## src/rtl/trigger_sequencer.sv

```systemverilog
// Trigger sequencer: waits for an armed trigger, applies a tick-counted delay, then emits
// a burst of trig_out pulses with programmable width, period and count.
module trigger_sequencer #(
    parameter int TW = 16,
    parameter int CW = 8
) (
    input  logic          clk,
    input  logic          rst_n,
    input  logic          time_bit,
    input  logic          ext_trig,
    input  logic          sw_trig,
    input  logic          arm,
    input  logic          abort,
    input  logic          mode_cont,
    input  logic [TW-1:0] cfg_delay,
    input  logic [TW-1:0] cfg_width,
    input  logic [TW-1:0] cfg_period,
    input  logic [CW-1:0] cfg_count,
    output logic          trig_out,
    output logic          busy,
    output logic          armed,
    output logic          done,
    output logic [CW-1:0] pulse_cnt
);

    localparam logic [2:0] ST_IDLE  = 3'd0;
    localparam logic [2:0] ST_ARMED = 3'd1;
    localparam logic [2:0] ST_DELAY = 3'd2;
    localparam logic [2:0] ST_PULSE = 3'd3;
    localparam logic [2:0] ST_GAP   = 3'd4;
    localparam logic [2:0] ST_END   = 3'd5;

    localparam logic [TW-1:0] TIMER_ZERO = {TW{1'b0}};
    localparam logic [TW-1:0] TIMER_ONE  = {{(TW-1){1'b0}}, 1'b1};
    localparam logic [CW-1:0] CNT_ZERO   = {CW{1'b0}};
    localparam logic [CW-1:0] CNT_ONE    = {{(CW-1){1'b0}}, 1'b1};

    function automatic logic [TW-1:0] pulse_ticks(input logic [TW-1:0] width);
        if (width == TIMER_ZERO) begin
            pulse_ticks = TIMER_ONE;
        end else begin
            pulse_ticks = width;
        end
    endfunction

    function automatic logic [TW-1:0] gap_ticks(input logic [TW-1:0] period,
                                                 input logic [TW-1:0] width);
        if (period > width) begin
            gap_ticks = period - width;
        end else begin
            gap_ticks = TIMER_ONE;
        end
    endfunction

    logic          time_bit_q_r, arm_q_r;
    logic          ext_sync1_r, ext_sync2_r, ext_q_r;
    logic          tick_s, arm_rise_s, ext_edge_s, fire_s;
    logic [2:0]    state_r, state_nxt_s;
    logic [TW-1:0] timer_r, timer_nxt_s;
    logic [TW-1:0] width_r, width_nxt_s, period_r, period_nxt_s;
    logic [CW-1:0] count_r, count_nxt_s, pulse_cnt_r, pulse_cnt_nxt_s;

    // Input conditioning: tick and arm edge detectors, two-flop synchronizer for the external pin
    always_ff @(posedge clk or negedge rst_n) begin
        if (!rst_n) begin
            time_bit_q_r <= 1'b0;
            arm_q_r      <= 1'b0;
            ext_sync1_r  <= 1'b0;
            ext_sync2_r  <= 1'b0;
            ext_q_r      <= 1'b0;
        end else begin
            time_bit_q_r <= time_bit;
            arm_q_r      <= arm;
            ext_sync1_r  <= ext_trig;
            ext_sync2_r  <= ext_sync1_r;
            ext_q_r      <= ext_sync2_r;
        end
    end

    assign tick_s     = time_bit & ~time_bit_q_r;
    assign arm_rise_s = arm & ~arm_q_r;
    assign ext_edge_s = ext_sync2_r & ~ext_q_r;
    assign fire_s     = ext_edge_s | sw_trig;

    // Next-state, timer and burst-counter logic; abort has priority over everything
    always_comb begin
        state_nxt_s     = state_r;
        timer_nxt_s     = timer_r;
        pulse_cnt_nxt_s = pulse_cnt_r;
        width_nxt_s     = width_r;
        period_nxt_s    = period_r;
        count_nxt_s     = count_r;
        if (abort) begin
            state_nxt_s = ST_IDLE;
            timer_nxt_s = TIMER_ZERO;
        end else begin
            case (state_r)
                ST_IDLE: begin
                    if (arm_rise_s) begin
                        state_nxt_s = ST_ARMED;
                    end else begin
                        state_nxt_s = ST_IDLE;
                    end
                end
                ST_ARMED: begin
                    if (fire_s) begin
                        state_nxt_s     = ST_DELAY;
                        timer_nxt_s     = cfg_delay;
                        pulse_cnt_nxt_s = CNT_ZERO;
                        width_nxt_s     = cfg_width;
                        period_nxt_s    = cfg_period;
                        count_nxt_s     = cfg_count;
                    end else begin
                        state_nxt_s = ST_ARMED;
                    end
                end
                ST_DELAY: begin
                    if (timer_r == TIMER_ZERO) begin
                        state_nxt_s = ST_PULSE;
                        timer_nxt_s = pulse_ticks(width_r);
                    end else if (tick_s) begin
                        timer_nxt_s = timer_r - TIMER_ONE;
                    end else begin
                        timer_nxt_s = timer_r;
                    end
                end
                ST_PULSE: begin
                    // A timer already at zero is treated as expired so the FSM can never stall here
                    if (tick_s && (timer_r <= TIMER_ONE)) begin
                        pulse_cnt_nxt_s = pulse_cnt_r + CNT_ONE;
                        if ((count_r != CNT_ZERO) && (pulse_cnt_nxt_s == count_r)) begin
                            state_nxt_s = ST_END;
                            timer_nxt_s = TIMER_ZERO;
                        end else begin
                            state_nxt_s = ST_GAP;
                            timer_nxt_s = gap_ticks(period_r, width_r);
                        end
                    end else if (tick_s) begin
                        timer_nxt_s = timer_r - TIMER_ONE;
                    end else begin
                        timer_nxt_s = timer_r;
                    end
                end
                ST_GAP: begin
                    if (tick_s && (timer_r <= TIMER_ONE)) begin
                        state_nxt_s = ST_PULSE;
                        timer_nxt_s = pulse_ticks(width_r);
                    end else if (tick_s) begin
                        timer_nxt_s = timer_r - TIMER_ONE;
                    end else begin
                        timer_nxt_s = timer_r;
                    end
                end
                ST_END: begin
                    if (mode_cont) begin
                        state_nxt_s = ST_ARMED;
                    end else begin
                        state_nxt_s = ST_IDLE;
                    end
                end
                default: begin
                    state_nxt_s = ST_IDLE;
                    timer_nxt_s = TIMER_ZERO;
                end
            endcase
        end
    end

    // FSM state, timer, configuration snapshot and pulse counter registers
    always_ff @(posedge clk or negedge rst_n) begin
        if (!rst_n) begin
            state_r     <= ST_IDLE;
            timer_r     <= TIMER_ZERO;
            width_r     <= TIMER_ZERO;
            period_r    <= TIMER_ZERO;
            count_r     <= CNT_ZERO;
            pulse_cnt_r <= CNT_ZERO;
        end else begin
            state_r     <= state_nxt_s;
            timer_r     <= timer_nxt_s;
            width_r     <= width_nxt_s;
            period_r    <= period_nxt_s;
            count_r     <= count_nxt_s;
            pulse_cnt_r <= pulse_cnt_nxt_s;
        end
    end

    // Status outputs decoded from the next state so they are registered and aligned with state_r
    always_ff @(posedge clk or negedge rst_n) begin
        if (!rst_n) begin
            trig_out <= 1'b0;
            busy     <= 1'b0;
            armed    <= 1'b0;
            done     <= 1'b0;
        end else begin
            trig_out <= (state_nxt_s == ST_PULSE);
            busy     <= (state_nxt_s == ST_DELAY) || (state_nxt_s == ST_PULSE) ||
                        (state_nxt_s == ST_GAP);
            armed    <= (state_nxt_s == ST_ARMED);
            done     <= (state_nxt_s == ST_END);
        end
    end

    assign pulse_cnt = pulse_cnt_r;

endmodule

```

## config.mk

```make
export PLATFORM = ihp-sg13g2
export DESIGN_NAME = trigger_sequencer
export DESIGN_NICKNAME = d
export VERILOG_FILES = /design/src/rtl/trigger_sequencer.sv
export SDC_FILE = /design/constraint.sdc
export NUM_CORES = 1
export LEC_CHECK = 0
export BUFFER_PORTS_ARGS = -buffer_cell sg13g2_buf_2
export CORE_ASPECT_RATIO = 0.75
export CORE_MARGIN = 20
export CORE_UTILIZATION = 63
export CTS_CLUSTER_DIAMETER = 100
export CTS_CLUSTER_SIZE = 7
export DETAILED_ROUTE_END_ITERATION = 8
export PLACE_DENSITY = 0.88
export SLEW_MARGIN = 40
export SYNTH_ARGS = -nofsm -noshare
export SYNTH_HDL_FRONTEND = slang
export SYNTH_SLANG_ARGS = --single-unit
```

## constraint.sdc

```tcl
create_clock -name clk -period 5.33 [get_ports clk]
set_clock_uncertainty 0.05 [all_clocks]
set_input_delay 1.066 -clock clk [delete_from_list [all_inputs] [get_ports clk]]
set_output_delay 1.066 -clock clk [all_outputs]
set_load 0.005 [all_outputs]
```

; Word-level counts from Yosys, hierarchy flattened
; Index checks and enable logic that the tools add are counted.
[totals]
register_bits = 76
output_inout_bits = 12
word_cells = 78
[classes]
add_sub_neg = 3
magnitude_cmp = 2
eq_ne = 15
mux = 22
n_bitwise = 8
reduce_logical = 13
[op_table]
columns = operator, n
row1 = $mux W16, 9
row2 = $pmux W16 S5, 1
row3 = $logic_not A16 Y1, 2
row4 = $pmux W3 S6, 1
row5 = $gt A16 B16 Y1, 1
row6 = $le A16 B1 Y1 const B, 1
row7 = $mux W8, 2
row8 = $pmux W8 S2, 1
row9 = $sub A16 B1 Y16 const B, 1
row10 = $sub A16 B16 Y16, 1
row11 = $eq A3 B2 Y1 const B, 4
row12 = $eq A3 B3 Y1 const B, 4
row13 = $mux W3, 4
row14 = $add A8 B1 Y8 const B, 1
row15 = $eq A8 B8 Y1, 1
row16 = $reduce_bool A8 Y1, 1
row17 = $eq A3 B1 Y1 const B, 2
row18 = $ne A2 B2 Y1 const B, 2
row19 = $not A1 Y1, 4
row20 = $reduce_and A4 Y1, 1
row21 = $and A1 B1 Y1, 3
row22 = $logic_not A3 Y1, 1
row23 = $mux W1, 3
row24 = $ne A3 B3 Y1 const B, 1
row25 = 9 further kinds, 11

; Logic depth before layout (Yosys ltp)
; Gate-level depths: netlist (run 1).
[depth]
ltp_word = 10
mapped_depth = 14
ltp_nobuf = 10

; Least setup slack after synthesis (run 1)
; Ideal clock, no wire load.
[synth_timing]
kind = input to register
from = input port time_bit
to = register timer_r[8]
arrival_ns = 2.252
t_required_ns = 5.157
path_slack_ns = 2.905
cell_stages = 11
path_cell_list = nor2b_1 -> nand4_1 -> buf_1 -> or4_1 -> or2_1 -> nor2_1 -> xnor2_1 -> nor2_1 -> a21o_1 -> o21ai_1 -> a21oi_1
[synth_via]
elab_chain_cells = 5
word_cells_on_any_way = 8
cone_classes = 6 x mux / 1 x bitwise / 1 x reduce/logical
[synth_lines]
columns = item, line
row1 = "start, declared", 9  ; input logic time_bit,
row2 = $and A1 B1 Y1 *, 80  ; assign tick_s = time_bit & ~time_bit_q_r;
row3 = $mux W16 / $logic_and A1 B1 Y1 (equally long branches), --
row4 = $mux W16 (on tied branches), --
row5 = $pmux W16 S5 *, 97  ; case (state_r)
row6 = $mux W16 *, 93  ; if (abort) begin
row7 = "end signal, assigned", 180  ; timer_r <= timer_nxt_s;
row8 = "end, declared", 59  ; logic [TW-1:0] timer_r, timer_nxt_s;
; Mark *: on every way between the ends. The rest lies on a longest branch, timed or not.
; A chain may end at the register's enable or synchronous reset.

; Worst setup path in the final report (run 1)
[layout_timing]
from = input port time_bit
to = register timer_r[7]
; Same word-level chain as after synthesis.

==> results.md, run 1 <==
- 1st-iter DRT viols: 340
- Latest clock arrival within the worst-skew pair: 0.29 ns
- Delay of the slowest critical-path stage: 0.22 ns
- Power per cell area: 226 nW/um^2
- Die W: 180 um
- Num rows: 27
- CP Cell Sequence: buf_2 > nor2b_1 > nand4_1 > buf_1 > or4_1 > or2_1 > xnor2_1 > nor2_1 > a221oi_1 > a221oi_1
- CTS tree: built
- Syn Nets: 692
- Worst VDD drop: 3.97 mV
- Fmax: 0.394 GHz
- Core area: 14300 um^2
- Mapped Cells: 628
- WL final: 19200 um
- Routability cong.: 0.512
- Worst-path fanout max: 8
- # IOs: 76
- Clk buf depth: 2
- Max-fanout violation count: 1
- Congestion Overflow GR: 0
- Slew Limit Fails: 0
- Crit path arrival time: 2.62 ns
- DRT antenna net count: 0
- Synthesis warning total: 1
- Crit path top cell by count: a221oi_1
- RSZ-0062 raised after global routing: false
- WP data required: 5.42 ns
- Slowest-stage cell, CP: nor2b_1
- Dominant cell type by area after synthesis: dfrbpq_1
- Area grow syn2layout: 13.4%
- Nets: 777
- IO buf count: 75
- Violated checks: fanout limit
- Buffers plus inverters on the worst setup path: 2
- Final period util: 47.6%
- Max-slew headroom: 86.6%
- Cts bufs inserted: 17
- Int Pwr: 1.70 mW
- Status: complete, but fails checks
- Total GRT Usage: 9.78%
- Share of power burned in combinational logic: 27.9%
- Final setup fails: 0
- Final Hold Fails: 0
- Syn Area/Cell: 14.7 um^2
- Starting Density: 64.9%
- Sequential Power Share: 45.1%
- Layout cell share with drive strength beyond 1: 14.3%
- Die area: 26100 um^2
- Worst setup EP type: flip-flop
- Global-route wire length before repair: 29800 um
- Number of H-tree levels: 4
- Sw frac: 28.3%
- Number of remaining DRC errors: 0
- Min Clock Period, post-route: 2.54 ns
- Drt wl/cell: 26.9 um
- Total power after layout: 2.37 mW
- Synth top area share: 40.2%
- Tapcells: 0
- Net switching power: 0.672 mW
- Reg2Reg Setup Slack: 3.05 ns
- Sequential element share of the synthesized area: 40.2%
- Hold Slack: 0.152 ns
- First-pass detailed-route iteration total: 4
- Detail Placement HPWL: 15000 um
- Lkg Pwr: 309 nW
- Post-CTS Setup Inserts: 0
- Post-route setup TNS: 0 ns
- CTS clk-pin slew, worst paths: 0.03 ns
- Startpoint Class: input port
- Number of placed instances, taps included: 694
- Clock Sink Count: 76
- Unique masters post-synth: 37
- CTS-repair resized insts: 0
- Synth top area cells: dfrbpq_1, o21ai_1, mux2_1
- Vias in the first global route: 4658
- Clk root buf: buf_8
- Die Y: 145 um
- N_diodes: 0
- Via count: 4819
- Layout Cells excl Fill: 715
- Initial antenna violation count: 0
- Top delay family on crit path: simple AND/OR/NAND/NOR gates
- Setup CP Type: input port to flip-flop
- HP Class: flip-flop to flip-flop
- Largest net degree at the start of global routing: 17
- DR vias/cell: 6.74
- Hold buffers post-CTS: 0
- Maxcap violations: 0
- Synth Cell Area: 9260 um^2
- Flops & latches, synth: 76
- Worst Tran Pin Value: 0.335 ns
- Fillers: 617
- Clk pwr share: 27.0%
-- synth_stat cells (all sizes together) --
| library cell | n |
|---|---|
| nand2 | 60 |
| nand3b | 1 |
| nor2 | 49 |
| dlygate4sd2 | 1 |
| dfrbpq | 76 |
| and3 | 11 |
| and2 | 14 |
| nand2b | 16 |
| and4 | 4 |
| a21oi | 41 |
| xor2 | 14 |
| nor4 | 13 |
| nor2b | 17 |
| mux2 | 29 |
| or3 | 2 |
| a221oi | 19 |
| nand4 | 10 |
| buf | 49 |
| a21o | 15 |
| o21ai | 78 |
| inv | 36 |
| nand3 | 11 |
| nor3 | 24 |
| or2 | 8 |
| xnor2 | 21 |
| or4 | 1 |
| a22oi | 8 |
-- final timing paths --
path / endpoint / from / depth (start not counted)
max: timer_r[7] / time_bit / 10
min: ext_sync2_r / ext_sync1_r / 0
max reg2reg: timer_r[7] / width_r[0] / 11
min reg2reg: ext_sync2_r / ext_sync1_r / 0
max in group asynchronous: ext_sync2_r / rst_n / 5
min in group asynchronous: width_r[1] / rst_n / 1
-- power by group through the flow --
| stage | Clock [mW] | Combinational (mW) | Sequential, mW |
|---|---|---|---|
| 2_1_floorplan | 0 | 0.581 | 1.01 |
| 3_3_place_gp | 0 | 0.610 | 1.07 |
| 3_5_place_dp | 0 | 0.636 | 1.07 |
| 4_1_cts | 0.644 | 0.647 | 1.07 |
| 5_1_grt | 0.668 | 0.715 | 1.09 |
| 6_report | 0.640 | 0.662 | 1.07 |
-- state kept, by name (all words and copies together), names as in the netlist --
register / flops
ext_sync1_r: 1
trig_out: 1
time_bit_q_r: 1
period_r: 16
timer_r: 16
ext_sync2_r: 1
busy: 1
arm_q_r: 1
count_r: 8
state_r: 3
pulse_cnt: 8
ext_q_r: 1
done: 1
armed: 1
width_r: 16
-- metrics by stage --
| stage | utilization [%] | area [um^2] | setup WS (ns) |
|---|---|---|---|
| 5_1_grt | 73.6 | 10500 | 2.70 |
| 3_3_place_gp | 68.2 | 9730 | 2.65 |
| 4_1_cts | 73.6 | 10500 | 2.86 |
| 2_1_floorplan | - | 9260 | 2.90 |
| 6_report | 73.6 | 10500 | 2.79 |
| 3_5_place_dp | 68.2 | 9730 | 2.57 |
-- layout make-up --
cell class	instances	area [um^2]	area share [%]
Inverter	36	196	1.87
Sequential cell	76	3720	35.5
Clock buffer	17	749	7.14
Multi-Input combinational cell	466	4830	46.0
Clock inverter	4	21.8	0.207
Timing Repair Buffer	116	978	9.32
-- kinds of logic after synthesis --
| group | count (synthesis) | synth area share, % |
|---|---|---|
| compound gates | 161 | 17.9 |
| xor+xnor | 35 | 5.49 |
| buf+inv | 86 | 7.61 |
| flops | 76 | 40.2 |
| mux | 29 | 5.70 |
| simple gates | 241 | 23.1 |
-- placed cells by master (no fill, tap or decap), drive strengths merged --
master,count
or3,2
or2,8
nand2,60
a21oi,41
and2,14
nand2b,16
nor4,13
and4,4
nand3b,1
a22oi,8
and3,11
a221oi,19
xor2,14
mux2,29
nor3,24
inv,40
dfrbpq,76
o21ai,78
xnor2,21
nor2,49
a21o,15
nand3,11
nand4,10
buf,133
nor2b,17
or4,1
-- per-layer routing --
| metal | part of all wire, % | GRT usage [%] | wire length, um |
|---|---|---|---|
| Metal5 | 0.12 | 0 | 24 |
| Metal3 | 44 | 16.4 | 8540 |
| Metal2 | 50 | 23.3 | 9630 |
| Metal4 | 5.4 | 0.101 | 1030 |
-- worst reg2reg max path, stage delays in order, from the launching register on --
cell	delay (ns)
dfrbpq_1	0.26
nand2b_2	0.13
o21ai_1	0.16
a21oi_1	0.20
o21ai_1	0.24
a21oi_2	0.11
o21ai_1	0.29
and3_1	0.22
buf_1	0.17
nor3_1	0.09
o21ai_1	0.12
a221oi_1	0.11
Power figures use the tool's default switching activity.
==> run 2, diff against run 1 <==
--- a/config.mk
+++ b/config.mk
@@ -5,14 +5,15 @@
 export SDC_FILE = /design/constraint.sdc
 export NUM_CORES = 1
 export LEC_CHECK = 0
+export ABC_AREA = 1
 export BUFFER_PORTS_ARGS = -buffer_cell sg13g2_buf_2
 export CORE_ASPECT_RATIO = 0.75
 export CORE_MARGIN = 20
-export CORE_UTILIZATION = 63
+export CORE_UTILIZATION = 53
 export CTS_CLUSTER_DIAMETER = 100
 export CTS_CLUSTER_SIZE = 7
 export DETAILED_ROUTE_END_ITERATION = 8
-export PLACE_DENSITY = 0.88
+export PLACE_DENSITY = 0.79
 export SLEW_MARGIN = 40
 export SYNTH_ARGS = -nofsm -noshare
 export SYNTH_HDL_FRONTEND = slang
==> constraint.sdc (replaced) <==
create_clock -name clk -period 2.29 [get_ports clk]
set_clock_uncertainty 0.05 [all_clocks]
set_input_delay 0.458 -clock clk [delete_from_list [all_inputs] [get_ports clk]]
set_output_delay 0.458 -clock clk [all_outputs]
set_load 0.005 [all_outputs]
==> run 2 against run 1 <==
  * The run still ends with fanout limit unresolved
  * First-iteration DRC count grew 4.7%
  * Via count shrank 5.9%
  * Wire length shrank 2.9%
  * Hold slack lost 0.0067 ns
  * Core utilization shrank 7.8 points
  * Flip-flop and latch count is the same
  * Die area grew 7.3%
  * Critical endpoint is now timer_r[9]
  * Largest cell class unchanged
==> results.md, run 2 <==
- Clock Sink Count: 76
- Crit path arrival time: 2.26 ns
- Dominant cell type by area after synthesis: dfrbpq_1
- Cts bufs inserted: 17
- First-pass detailed-route iteration total: 5
- 1st-iter DRT viols: 356
- Max-slew headroom: 84.8%
- Fin area: 10200 um^2
- Initial antenna violation count: 0
- DR vias/cell: 6.09
- WP data required: 2.41 ns
- Synthesis warning total: 1
- Worst setup EP type: flip-flop
- Global-route wire length before repair: 28900 um
- Commonest non-fill, non-tap cell in the layout: nand2_1
- Slew Limit Fails: 0
- Via count: 4533
- Layout cell share with drive strength beyond 1: 18.1%
- Post-Route Utilization: 65.9%
- Commonest non-fill, non-tap cells in the layout: nand2_1, inv_1, buf_2
- Total GRT Usage: 9.10%
- Tapcells: 0
- Number of H-tree levels: 4
- Synth top area share: 43.5%
- Share of power burned in combinational logic: 38.6%
- CTS tree: built
- Total power after layout: 6.71 mW
- Delay of the slowest critical-path stage: 0.25 ns
- Routability cong.: 0.517
- Startpoint Class: flip-flop
- Starting Density: 55.2%
- Mapped Cells: 622
- Die Y: 150 um
- Syn Nets: 686
- Die area: 28000 um^2
- Nets: 806
- N_diodes: 0
- Worst VDD drop: 7.58 mV
- Sequential element share of the synthesized area: 43.5%
- Clk pwr share: 22.2%
- Top delay family on crit path: simple AND/OR/NAND/NOR gates
- Core area: 15500 um^2
- Most common cell in the netlist: nand2_1
- IO buf count: 75
- Setup CP Type: flip-flop to flip-flop
- Worst-path fanout max: 8
- Net switching power: 2.33 mW
- Post-route setup TNS: 0 ns
- WL final: 18700 um
- Latest clock arrival within the worst-skew pair: 0.30 ns
- Fmax: 0.466 GHz
- Buffers plus inverters on the worst setup path: 2
- Min Clock Period, post-route: 2.15 ns
- Int Pwr: 4.38 mW
- Worst Tran Pin Value: 0.381 ns
- Maxcap violations: 0
- Placed Area: 9370 um^2
- Clk buf depth: 2
- Syn Area/Cell: 13.8 um^2
- Status: complete, but fails checks
- Synth Cell Area: 8550 um^2
- Congestion Overflow GR: 0
- Final setup fails: 0
- Sw frac: 34.7%
- Die W: 187 um
- Largest net degree at the start of global routing: 17
- Clk root buf: buf_8
- Final period util: 93.7%
- Hold Slack: 0.145 ns
- Vias in the first global route: 4649
- Max-fanout violation count: 1
- CP Cell Sequence: nor4_1 > inv_1 > nor2_1 > nand3_1 > nor2_1 > nand2_1 > nand2_1 > buf_8 > a22oi_1 > o21ai_1 > nand2b_1 > nand2_1 > o21ai_1
- Final Hold Fails: 0
- # IOs: 76
- Drt wl/cell: 25.1 um
- Top FF cell, synth: dfrbpq_1
- Unique masters post-synth: 32
- Area grow syn2layout: 19.3%
- Number of remaining DRC errors: 0
- Top flop regs: period_r (16), timer_r (16), width_r (16)
- Crit path top cell by count: nand2_1
- DRT antenna net count: 0
- Power per cell area: 657 nW/um^2
- Lkg Pwr: 399 nW
- Detail Placement HPWL: 15300 um
- Synth top cells by count: nand2_1, inv_1, dfrbpq_1, nor2_1, o21ai_1
- HP Class: flip-flop to flip-flop
- Slowest-stage cell, CP: nor4_1
- Num rows: 28
- Sequential Power Share: 39.2%
- CTS clk-pin slew, worst paths: 0.03 ns
- Flops & latches, synth: 76
- Synth top area cells: dfrbpq_1, nand2_1, o21ai_1
- Violated checks: fanout limit
## run 2: cell types whose count changed after synthesis, moves of 11 or more
cell | previous run | this run
inv_1 | 36 | 80
nand2_1 | 59 | 99
nor2_1 | 48 | 71
buf_1 | 33 | 12
nand2_2 | 1 | 16
o21ai_1 | 78 | 63
a21o_1 | 15 | 3
nor3_1 | 23 | 11
a21oi_1 | 37 | 48
and3_1 | 11 | 0
mux2_1 | 28 | 17
## run 2: timing repair
action | 4_1_cts | 5_1_grt
endpoints found under the setup margin | 0 | 14
resized for setup | 0 | 5
hold buffers | 0 | 0
setup buffers | 0 | 7
## run 2: kinds of logic after synthesis
kind of cell | Yosys count | synth area share [%]
AOI/OAI and AO/OA | 131 | 14.8
xor gates and xnor gates | 26 | 4.41
and+or+nand+nor | 270 | 26.1
buffers and inverters | 102 | 7.49
DFF | 76 | 43.5
muxes | 17 | 3.61
## run 2: per-layer routing
layer | part of all wire [%] | global-route usage, % | wire, um | vias up
Metal5 | 0.26 | 0 | 48 | -
Metal4 | 4.2 | 0.261 | 789 | 2
Metal3 | 46 | 15.4 | 8510 | 168
Metal2 | 50 | 21.4 | 9320 | 2017
Metal1 | - | - | - | 2346
## run 2: through the flow
step	worst slack [ns]	std cells
after detailed placement	0.0164	716
after CTS	0.122	737
final	0.144	744
after global routing	-0.0138	744
after global placement	0.164	716
after floorplan	0.337	622
## run 2: power by group through the flow
| stage | Sequential (mW) | Clock [mW] | Combinational, mW |
|---|---|---|---|
| after detailed placement | 2.64 | 0 | 2.47 |
| after floorplan | 2.54 | 0 | 1.88 |
| after global placement | 2.61 | 0 | 2.36 |
| final | 2.63 | 1.49 | 2.59 |
| after global routing | 2.67 | 1.56 | 2.83 |
| after CTS | 2.63 | 1.51 | 2.48 |
## run 2: layout make-up
type / count / area, um^2
Fill cell: 774 / 5290
Timing Repair Buffer: 117 / 1010
Inverter: 86 / 497
Sequential cell: 76 / 3730
Multi-Input combinational cell: 444 / 4200
Clock inverter: 4 / 21.8
Clock buffer: 17 / 749
## run 2: worst paths after layout
check | from | end | slack [ns] | depth (start not counted)
hold reg to reg | ext_sync1_r | ext_sync2_r | 0.15 | 0
setup reg to reg | timer_r[3] | timer_r[9] | 0.14 | 13
setup / recovery | timer_r[3] | timer_r[9] | 0.14 | 13
min in group asynchronous | rst_n | state_r[1] | 0.32 | 1
max in group asynchronous | rst_n | width_r[7] | 1.25 | 4
hold / removal | ext_sync1_r | ext_sync2_r | 0.15 | 0
==> run 3, diff against run 2 <==
--- a/config.mk
+++ b/config.mk
@@ -5,7 +5,6 @@
 export SDC_FILE = /design/constraint.sdc
 export NUM_CORES = 1
 export LEC_CHECK = 0
-export ABC_AREA = 1
 export BUFFER_PORTS_ARGS = -buffer_cell sg13g2_buf_2
 export CORE_ASPECT_RATIO = 0.75
 export CORE_MARGIN = 20
@@ -13,7 +12,7 @@
 export CTS_CLUSTER_DIAMETER = 100
 export CTS_CLUSTER_SIZE = 7
 export DETAILED_ROUTE_END_ITERATION = 8
-export PLACE_DENSITY = 0.79
+export PLACE_DENSITY = 0.78
 export SLEW_MARGIN = 40
 export SYNTH_ARGS = -nofsm -noshare
 export SYNTH_HDL_FRONTEND = slang
==> run 3 against run 2 <==
  * Combinational power down 40%
  * Sequential share of layout area decreased by 1.2 points
  * Global-route usage fell by 0.25 points
  * Critical path depth fell by 2
  * Sequential power down 6%
  * Maximum frequency is 7.4% higher
  * Cell area increased by 3.4%
  * The run still ends with fanout limit unresolved
  * Clock-buffer cell count unchanged
  * Largest power group unchanged
  * Die area rose by 6.2%
==> results.md, run 3 (same netlist as run 1, synthesis figures left out) <==
- Die area: 29700 um^2
- Final period util: 87.2%
- Number of H-tree levels: 4
- Top flop regs: period_r (16), timer_r (16), width_r (16)
- Metal4 wire len: 843 um
- Hold buffers post-CTS: 0
- Initial antenna violation count: 0
- Worst Tran Pin Value: 0.342 ns
- Cts bufs inserted: 17
- Fmax: 0.501 GHz
- Detail Placement HPWL: 15700 um
- Core area: 16700 um^2
- Violated checks: fanout limit
- Final setup fails: 0
- Hold Path Depth: 0
- DRT antenna net count: 0
- Lkg Pwr: 451 nW
- Reg2Reg Setup Slack: 0.29 ns
- Status: complete, but fails checks
- Die Y: 154 um
- Starting Density: 55.5%
- Reg-to-Reg Start: period_r[0]
- Clock Sink Count: 76
- Vias in the first global route: 4821
- Fillers: 855
- Wire length on Metal2: 9330 um
- Congestion Overflow GR: 0
- Via count: 4808
- Number of placed instances, taps included: 700
- Drt wl/cell: 26.9 um
- CTS tree: built
- Maxcap violations: 0
- First-pass detailed-route iteration total: 4
- Layout Cells excl Fill: 721
- Layout cell share with drive strength beyond 1: 14.6%
- Clk buf depth: 2
- Area grow syn2layout: 13.9%
- WL final: 19400 um
- Max-slew headroom: 86.4%
- # IOs: 76
- WP data required: 2.41 ns
- DR vias/cell: 6.67
- Num rows: 29
- Largest net degree at the start of global routing: 17
- Power per cell area: 523 nW/um^2
- Worst-path fanout max: 8
- Setup CP Type: flip-flop to flip-flop
- Routed wl Metal3: 9200 um
- HP Class: flip-flop to flip-flop
- Startpoint Class: flip-flop
- Min Clock Period, post-route: 2.00 ns
- Commonest non-fill, non-tap cells in the layout: o21ai_1, buf_2, dfrbpq_1
- Latest clock arrival within the worst-skew pair: 0.30 ns
- N_diodes: 0
- Worst reg2reg path depth: 11
- IO buf count: 75
- Final Hold Fails: 0
- Crit path arrival time: 2.11 ns
- Clk root buf: buf_8
- RSZ-0062 raised after global routing: false
- Number of remaining DRC errors: 0
- Die W: 193 um
- Worst VDD drop: 7.98 mV
- Nets: 783
- CTS-repair resized insts: 0
- Hold endpoint: ext_sync2_r
- Post-route setup TNS: 0 ns
- Slew Limit Fails: 0
- Hold Crit Start: ext_sync1_r
- Global-route wire length before repair: 30600 um
- Tapcells: 0
- CTS clk-pin slew, worst paths: 0.03 ns
- Max-fanout violation count: 1
- Total GRT Usage: 8.85%
- Post-CTS Setup Inserts: 0
- RR Endpoint: timer_r[9]
- Worst setup EP type: flip-flop
- Routability cong.: 0.512
- 1st-iter DRT viols: 308
## run 3: through the flow
stage	utilization (%)	cell area, um^2	power [mW]	hold WS (ns)	worst slack [ns]
after detailed placement	58.6	9780	4.01	0.137	0.220
final	63.2	10500	5.52	0.143	0.292
after CTS	63.2	10500	5.51	0.144	0.315
after floorplan	-	9260	3.70	0.134	0.473
after global routing	63.2	10500	5.78	0.150	0.137
after global placement	58.6	9780	3.97	0.136	0.330
## run 3: critical path, cell delays in order (launching register included)
cell	delay, ns
dfrbpq_1	0.21
nand2b_2	0.17
o21ai_1	0.16
a21oi_1	0.18
o21ai_1	0.21
a21oi_2	0.10
o21ai_1	0.13
and3_1	0.16
buf_1	0.18
nor2_2	0.10
a221oi_1	0.15
nor3_1	0.07
## run 3: how the worst max path moves through the flow
| stage | startpoint | to | slack [ns] | cells past startpoint |
|---|---|---|---|---|
| CTS | pulse_cnt[1] | timer_r[13] | 0.32 | 11 |
| floorplan | time_bit | timer_r[8] | 0.47 | 11 |
| finish | period_r[0] | timer_r[9] | 0.29 | 11 |
| global placement | time_bit | timer_r[8] | 0.33 | 11 |
| detailed placement | time_bit | timer_r[8] | 0.22 | 11 |
| global route | period_r[0] | timer_r[9] | 0.14 | 11 |
## run 3: layout make-up
type	instances	area, um^2	share of cell area, %
inverters	36	196	1.86
clock inverters	4	21.8	0.206
repair buffers	122	1030	9.74
multi-input cells	466	4830	45.8
clock buffers	17	749	7.10
flip-flops and latches	76	3720	35.3
## run 3: where the power goes
part           internal (mW)  switching, mW
Combinational          0.689          0.862
Sequential              2.22          0.262
Clock                   1.05          0.436
## run 3: per-layer routing
metal	vias up	share of wire, %	track usage [%]
Metal2	2218	48	20.3
Metal4	2	4.3	0.120
Metal1	2420	-	-
Metal5	-	0.19	0
Metal3	168	47	15.5
